==> src/rtl/ila_capture_ctrl.sv <==
// Capture sequencer for ila_core: arms, waits for a masked trigger, strobes a
// fixed number of samples into the core, then streams them out over valid/ready.
module ila_capture_ctrl #(
  parameter int DATA_W   = 8,
  parameter int BUFFER_W = 8,
  parameter int RD_LAT   = 1
) (
  input  logic                clk,
  input  logic                rst,
  input  logic                arm,
  input  logic                abort,
  input  logic                read_start,
  input  logic [DATA_W-1:0]   trig_value,
  input  logic [DATA_W-1:0]   trig_mask,
  input  logic [1:0]          trig_mode,
  input  logic [BUFFER_W-1:0] post_count,
  input  logic [DATA_W-1:0]   signal,
  output logic [DATA_W-1:0]   ila_signal,
  output logic                ila_trigger,
  output logic                ila_enabled,
  output logic                ila_rst_soft,
  output logic [BUFFER_W-1:0] ila_index,
  input  logic [BUFFER_W-1:0] ila_samples,
  input  logic [DATA_W-1:0]   ila_value,
  output logic [DATA_W-1:0]   rd_data,
  output logic                rd_valid,
  input  logic                rd_ready,
  output logic                rd_last,
  output logic                busy,
  output logic                done,
  output logic [2:0]          state
);

  // Readout handshake: a beat transfers on a cycle where rd_valid & rd_ready;
  // rd_data/rd_last are stable while rd_valid is high and not yet accepted.

  typedef enum logic [2:0] {
    S_IDLE  = 3'd0,
    S_CLEAR = 3'd1,
    S_WAIT  = 3'd2,
    S_CAP   = 3'd3,
    S_DONE  = 3'd4,
    S_RIDX  = 3'd5,
    S_ROUT  = 3'd6
  } state_t;

  localparam logic [1:0]          LAT_LAST = 2'(RD_LAT - 1);
  localparam logic [BUFFER_W-1:0] ONE      = BUFFER_W'(1);

  state_t st, st_n;

  logic [DATA_W-1:0]   cfg_value, cfg_value_n;
  logic [DATA_W-1:0]   cfg_mask, cfg_mask_n;
  logic [1:0]          cfg_mode, cfg_mode_n;
  logic [BUFFER_W-1:0] cfg_count, cfg_count_n;
  logic [BUFFER_W-1:0] cnt, cnt_n;
  logic [1:0]          lat_cnt, lat_cnt_n;
  logic                prev_match, prev_match_n;
  logic [DATA_W-1:0]   sig_d;

  logic                trigger_n, enabled_n, rst_soft_n;
  logic [BUFFER_W-1:0] index_n;
  logic [DATA_W-1:0]   rd_data_n;
  logic                rd_valid_n, rd_last_n;

  logic match, changed, hit;

  assign match   = ((signal ^ cfg_value) & cfg_mask) == '0;
  assign changed = ((signal ^ sig_d) & cfg_mask) != '0;

  always_comb begin
    hit = 1'b0;
    case (cfg_mode)
      2'b00:   hit = match;
      2'b01:   hit = match & ~prev_match;
      2'b10:   hit = changed;
      default: hit = 1'b1;
    endcase
  end

  always_comb begin
    st_n         = st;
    cfg_value_n  = cfg_value;
    cfg_mask_n   = cfg_mask;
    cfg_mode_n   = cfg_mode;
    cfg_count_n  = cfg_count;
    cnt_n        = cnt;
    lat_cnt_n    = lat_cnt;
    prev_match_n = match;
    trigger_n    = ila_trigger;
    enabled_n    = ila_enabled;
    rst_soft_n   = 1'b0;
    index_n      = ila_index;
    rd_data_n    = rd_data;
    rd_valid_n   = rd_valid;
    rd_last_n    = rd_last;

    if (abort) begin
      st_n       = S_IDLE;
      trigger_n  = 1'b0;
      enabled_n  = 1'b0;
      rd_valid_n = 1'b0;
      rd_last_n  = 1'b0;
      index_n    = '0;
    end else begin
      case (st)
        S_IDLE, S_DONE: begin
          if (arm) begin
            cfg_value_n  = trig_value;
            cfg_mask_n   = trig_mask;
            cfg_mode_n   = trig_mode;
            cfg_count_n  = (post_count == '0) ? ONE : post_count;
            prev_match_n = 1'b1;
            rst_soft_n   = 1'b1;
            st_n         = S_CLEAR;
          end else if (st == S_DONE && read_start && ila_samples != '0) begin
            index_n   = '0;
            lat_cnt_n = '0;
            st_n      = S_RIDX;
          end
        end
        S_CLEAR: begin
          enabled_n = 1'b1;
          st_n      = S_WAIT;
        end
        S_WAIT: begin
          // ila_signal is the registered copy of signal, so the matching
          // sample lands in the core on the same edge as the first strobe.
          if (hit) begin
            trigger_n = 1'b1;
            cnt_n     = ONE;
            st_n      = S_CAP;
          end
        end
        S_CAP: begin
          if (cnt < cfg_count) begin
            trigger_n = 1'b1;
            cnt_n     = cnt + ONE;
          end else begin
            trigger_n = 1'b0;
            enabled_n = 1'b0;
            st_n      = S_DONE;
          end
        end
        S_RIDX: begin
          if (lat_cnt == LAT_LAST) begin
            rd_data_n  = ila_value;
            rd_valid_n = 1'b1;
            rd_last_n  = (ila_index == ila_samples - ONE);
            st_n       = S_ROUT;
          end else begin
            lat_cnt_n = lat_cnt + 2'd1;
          end
        end
        S_ROUT: begin
          if (rd_ready) begin
            rd_valid_n = 1'b0;
            rd_last_n  = 1'b0;
            if (rd_last) begin
              st_n = S_DONE;
            end else begin
              index_n   = ila_index + ONE;
              lat_cnt_n = '0;
              st_n      = S_RIDX;
            end
          end
        end
        default: st_n = S_IDLE;
      endcase
    end
  end

  always_ff @(posedge clk) begin
    if (!rst) begin
      st           <= S_IDLE;
      cfg_value    <= '0;
      cfg_mask     <= '0;
      cfg_mode     <= '0;
      cfg_count    <= '0;
      cnt          <= '0;
      lat_cnt      <= '0;
      prev_match   <= 1'b0;
      sig_d        <= '0;
      ila_signal   <= '0;
      ila_trigger  <= 1'b0;
      ila_enabled  <= 1'b0;
      ila_rst_soft <= 1'b0;
      ila_index    <= '0;
      rd_data      <= '0;
      rd_valid     <= 1'b0;
      rd_last      <= 1'b0;
      busy         <= 1'b0;
      done         <= 1'b0;
    end else begin
      st           <= st_n;
      cfg_value    <= cfg_value_n;
      cfg_mask     <= cfg_mask_n;
      cfg_mode     <= cfg_mode_n;
      cfg_count    <= cfg_count_n;
      cnt          <= cnt_n;
      lat_cnt      <= lat_cnt_n;
      prev_match   <= prev_match_n;
      sig_d        <= signal;
      ila_signal   <= signal;
      ila_trigger  <= trigger_n;
      ila_enabled  <= enabled_n;
      ila_rst_soft <= rst_soft_n;
      ila_index    <= index_n;
      rd_data      <= rd_data_n;
      rd_valid     <= rd_valid_n;
      rd_last      <= rd_last_n;
      busy         <= !(st_n == S_IDLE || st_n == S_DONE);
      done         <= (st_n == S_DONE);
    end
  end

  assign state = st;

endmodule
==> config.mk <==
export PLATFORM = ihp-sg13g2
export DESIGN_NAME = ila_capture_ctrl
export DESIGN_NICKNAME = d
export VERILOG_FILES = /design/src/rtl/ila_capture_ctrl.sv
export SDC_FILE = /design/constraint.sdc
export NUM_CORES = 1
export LEC_CHECK = 0
export BUFFER_PORTS_ARGS = -buffer_cell sg13g2_buf_2
export CORE_AREA = 18 18 140 143
export CTS_BUF_LIST = sg13g2_buf_8 sg13g2_buf_16
export CTS_CLUSTER_DIAMETER = 30
export DETAILED_ROUTE_END_ITERATION = 12
export DIE_AREA = 0 0 158 161
export MAX_ROUTING_LAYER = Metal4
export PLACE_DENSITY = 0.88
export SYNTH_ARGS = -nofsm -noshare
export SYNTH_HDL_FRONTEND = slang
export SYNTH_SLANG_ARGS = --single-unit
==> constraint.sdc <==
create_clock -name clk -period 1.35 [get_ports clk]
set_input_delay 0.135 -clock clk [delete_from_list [all_inputs] [get_ports clk]]
set_output_delay 0.135 -clock clk [all_outputs]
set_load 0.005 [all_outputs]
== Word-level counts from Yosys, hierarchy flattened ==
Cells that the tools add are included.

* Add/subtract/negate cells: 4
* Order comparisons: 1
* Eq/ne operators: 19
* Multiplexer cells: 39
* Bitwise operators: 9
* Reduce and logical (&&, ||, !) cells: 28

{| class="wikitable"
|+ Operators by type and width
! operator !! number
|-
| two-way mux 8 bit || 7
|-
| case mux 8 bit (2 select lines) || 2
|-
| two-way mux 3 bit || 7
|-
| inequality test 2 bit (second input constant) || 9
|-
| case mux 3 bit (6 select lines) || 1
|-
| adder 8 x 1 -> 8 bit (second input constant) || 2
|-
| bitwise AND 8 bit || 2
|-
| zero test 8 bit || 2
|-
| nonzero test 8 bit || 2
|-
| XOR 8 bit || 2
|-
| == test 3 bit (second input constant) || 4
|-
| two-way mux 1 bit || 11
|-
| two-way mux 2 bit || 5
|-
| AND reduction 3 bit || 3
|-
| == test 8 bit || 1
|-
| less-than comparator 8 bit || 1
|-
| case mux 1 bit (2 select lines) || 4
|-
| nonzero test 2 bit || 4
|-
| subtractor 8 x 1 -> 8 bit (second input constant) || 1
|-
| AND reduction 7 bit || 1
|-
| == test 3 x 2 -> 1 bit (second input constant) || 2
|-
| zero test 3 bit || 2
|-
| case mux 2 bit (3 select lines) || 1
|-
| AND reduction 5 bit || 1
|-
| other kinds (16) || 23
|}

* Register bits: 71
* Input bits: 56
* Output and inout bits: 34
* Word-level logic and storage cells: 118

== Logic depth before layout (Yosys ltp) ==
* Depth after elaboration: 11
* Mapped depth: 9
* Gate-level depth less buffers: 7

== Least setup slack after synthesis ==
Ideal clock, no wire load.

* Kind: input to register
* Start point: input ila_samples[0]
* End point: register done
* Setup time: 0.138 ns
* Data arrival time: 1.236 ns
* Required time: 1.212 ns
* Setup slack: -0.024 ns
* Stages: 8
* Path buffers: 1
* Cells stage by stage: or4_1 -> buf_4 -> or4_1 -> a221oi_1 -> and2_1 -> o21ai_1 -> a21o_1 -> a221oi_1

* Cells in the longest elaborated chain, start to end: 7

{| class="wikitable"
|+ Ends and longest elaborated chain
! what !! line !! RTL
|-
| start, declared || 23 || <nowiki>input logic [BUFFER_W-1:0] ila_samples,</nowiki>
|-
| nonzero test 8 bit || 116 || <nowiki>end else if (st == S_DONE && read_start && ila_samples != '0) begin</nowiki>
|-
| logical AND 1 bit || 116 ||
|-
| two-way mux 3 bit || 116 ||
|-
| two-way mux 3 bit || 108 || <nowiki>if (arm) begin</nowiki>
|-
| case mux 3 bit (6 select lines) || 106 || <nowiki>case (st)</nowiki>
|-
| two-way mux 3 bit || 98 || <nowiki>if (abort) begin</nowiki>
|-
| == test 3 bit || 213 || <nowiki>done <= (st_n == S_DONE);</nowiki>
|-
| end signal, assigned || 213 ||
|-
| end, declared || 30 || <nowiki>output logic done,</nowiki>
|}

Every way passes these cells.
A chain may end at the register's enable or synchronous reset.

== Worst setup path in the final report ==
* Start point: register cfg_count[0]
* End point: register cnt[0]

* Cells in the longest elaborated chain, start to end: 3

{| class="wikitable"
|+ Ends and longest elaborated chain
! what !! line !! RTL
|-
| start, declared || 55 || <nowiki>logic [BUFFER_W-1:0] cfg_count, cfg_count_n;</nowiki>
|-
| start signal, assigned || 199 || <nowiki>cfg_count <= cfg_count_n;</nowiki>
|-
| less-than comparator 8 bit || 136 || <nowiki>if (cnt < cfg_count) begin</nowiki>
|-
| inequality test 2 bit (no source line) || -- ||
|-
| AND reduction 4 bit (no source line) || -- ||
|-
| end signal, assigned || 200 || <nowiki>cnt <= cnt_n;</nowiki>
|-
| end, declared || 56 || <nowiki>logic [BUFFER_W-1:0] cnt, cnt_n;</nowiki>
|}

Every way passes these cells.

==> metrics.csv <==
metric,value,unit
outcome,"complete, but fails checks",
violations,"max-fanout violations, negative setup slack",
metal2Wirelength,8615,µm
cp-endpoint,cnt[0],
final_hold_viol_count,0,
grt_overflow,0,
clk_pin_slew_worst_paths,0.03,ns
final_common_cell,buf_2,
ys_warn_count,1,
arrival,1.60,ns
place_hpwl,12140,µm
p_leak,0.3681,µW
row_count,32,
antenna_found_initial,0,
rsz0062_at_grt,true,
track_usage,0.1167,
setup.worst_path.start,cfg_count[0],
setup_viol,13,
final_cell_mix,"97 x buf_2, 71 x tiehi, 64 x dfrbpq_1",
place_congestion,0.6698,
die_area,25440,µm²
instances_no_fill,688,
fin_crit_sh,1.089,
r2r_setup_slack,-0.12,ns
rr_endpoint,cnt[0],
synth_cell_types,34,
crit_fanout,5,
dp.cells,642,
drive_above_1_share,0.1991,
num_vias,3870,
synth-seq-area-share,0.4767,
critPathSlowestCell,a221oi_1,
timing.rr.start,cfg_count[0],
cpMostUsedCell,a221oi_1,
dp_worst_setup_slack,-0.1069,ns
critPathCaptureType,flop,
dr.pass1.iters,4,
num_io_pins,90,
cts_buffer_depth,2,
dpl_cell_area,8896,µm²
area_growth,36.67,%
max-slew-margin-rel,0.8701,
crit_chain,"nor2b_2, a221oi_1, or3_1, a221oi_1, nor4_2, buf_2, a21o_1, a221oi_1",
core,14690,µm²
rr_worst_depth,8,
irDropWorstVdd,0.02359,V
grt_max_degree,17,
tapCellCount,0,
worstPathRequired,1.48,ns
port_buffers,89,
min_period,1.470,ns
dr_wl_metal4,617,µm
crit_path_max_incr_delay,0.21,ns
crit_cells,8,
max_cap_viol_count,0,
grt_pass1_vias,3916,
die_w,158,µm
clkSinkCount,71,
startpoint_type,flop,
synth.avg_cell_area,16.36,µm²
wl_per_cell,22.99,µm
fin_setup_tns,-1.119,ns
drt_iter0_markers,257,
critical_path_buf_inv_count,1,
grt_first_pass_wirelength,24900,µm
clkLatencyLatePin,0.30,ns
start_util,0.4968,
wl,15820,µm
avgViaCountPerCell,5.625,
htreeDepth,4,
drv_fanout,1,
fmax,680.1,MHz
cellPowerDensity,597.2,nW/µm²
cpLargestDelayFamily,compound AO/OA/AOI/OAI gates,
syn_inst,446,
timing.final.ws_setup,-0.1204,ns
fin_nets,737,
die_h,161,µm
ys_ff_latch,71,
diodes,0,
root_buffer,buf_8,
utilization,0.6790,
skew,0.01838,ns
fill_cells,685,
cts_tree,built,
remaining_drc_errors,0,
tightestPinTransition,0.3256,ns
maxSlewViolCount,0,
cts_buffers,17,
wl_metal3,6582,µm
postRouteAntennaNets,0,
hold_path_class,in2reg,
final_area,9974,µm²
netlist_area,7298,µm²
crit_type,reg2reg,
-- through the flow --
stage          hold WS [ns]  power (µW)
2_1_floorplan        0.2215        3239
3_3_place_gp         0.2734        3389
3_5_place_dp         0.2910        3407
4_1_cts            0.005358        5967
5_1_grt            0.008668        6135
6_report            0.02561        5956
-- synth_stat cells, drive strengths merged --
cell	count	area, µm²
o21ai	26	235.9
and3	6	76.20
nand4	12	130.6
a221oi	6	87.09
a22oi	12	130.2
nand3b	2	25.40
dfrbpq	71	3478
or2	5	45.36
nor3	8	72.58
nor2b	12	112.5
or4	8	117.9
inv	17	94.35
a21o	9	114.3
nand2b	11	99.79
buf	23	181.4
nand3	19	172.4
nand2	31	225.0
a21oi	33	304.8
or3	1	12.70
and2	39	353.8
mux2	28	508.0
tiehi	1	7.258
xor2	24	348.4
and4	2	29.03
nor2	33	239.5
nor4	5	65.32
xnor2	2	29.03
-- cell families (layout without fill, tap and decap cells) --
kind of cell           after synthesis  in the layout  share of synthesized area
AO/OA/AOI/OAI                       86             86                     0.1195
multiplexers                        28             28                    0.06962
flip-flops                          71             71                     0.4767
other                                1             71                  0.0009946
AND/OR/NAND/NOR                    194            194                     0.2437
XOR/XNOR                            26             26                    0.05172
buffers and inverters               40            212                    0.03779
-- routing by layer --
layer,vias to the layer above,share of wire,global-route usage
Metal2,1714,0.54,0.2199
Metal1,2022,-,-
Metal5,-,0,-
Metal4,0,0.039,0.002445
Metal3,134,0.42,0.1256
-- worst min path at each step --
stage | startpoint | end | slack [ns] | cells past startpoint
6_report | signal[5] | sig_d[5] | 0.03 | 2
5_1_grt | ila_value[4] | rd_data[4] | 0.009 | 3
4_1_cts | ila_value[7] | rd_data[7] | 0.005 | 3
3_5_place_dp | ila_trigger | ila_trigger | 0.29 | 2
3_3_place_gp | ila_trigger | ila_trigger | 0.27 | 2
2_1_floorplan | signal[0] | sig_d[0] | 0.22 | 1
-- registers in the layout (all words and copies together) (netlist names), 2 cells and up --
name,count
cnt,8
cfg_mode,2
cfg_count,8
cfg_value,8
cfg_mask,8
ila_index,8
state,3
rd_data,8
sig_d,8
lat_cnt,2
-- repair_timing --
item | in CTS | in global routing
hold buffers | 2 | 6
pin swaps | 14 | 7
setup buffers | 9 | 5
endpoints found under the setup margin | 14 | 53
cloned | 0 | 0
hold endpoints to repair | 2 | 6
gates resized for setup | 8 | 15
-- area by class of cell --
class,instances,area [µm²],share of cell area
flip-flops and latches,71,3491,0.3500
inverters,17,96.16,0.009642
repair buffers,169,1499,0.1503
clock buffers,17,749.3,0.07513
tie cells,71,515.3,0.05166
multi-input cells,334,3574,0.3584
clock inverters,9,48.99,0.004912
-- report_power, final --
| part | internal, µW | switching [µW] |
|---|---|---|
| Sequential | 2930 | 28.6 |
| Combinational | 248 | 234 |
| Clock | 1790 | 729 |
Power figures use the tool's default switching activity.
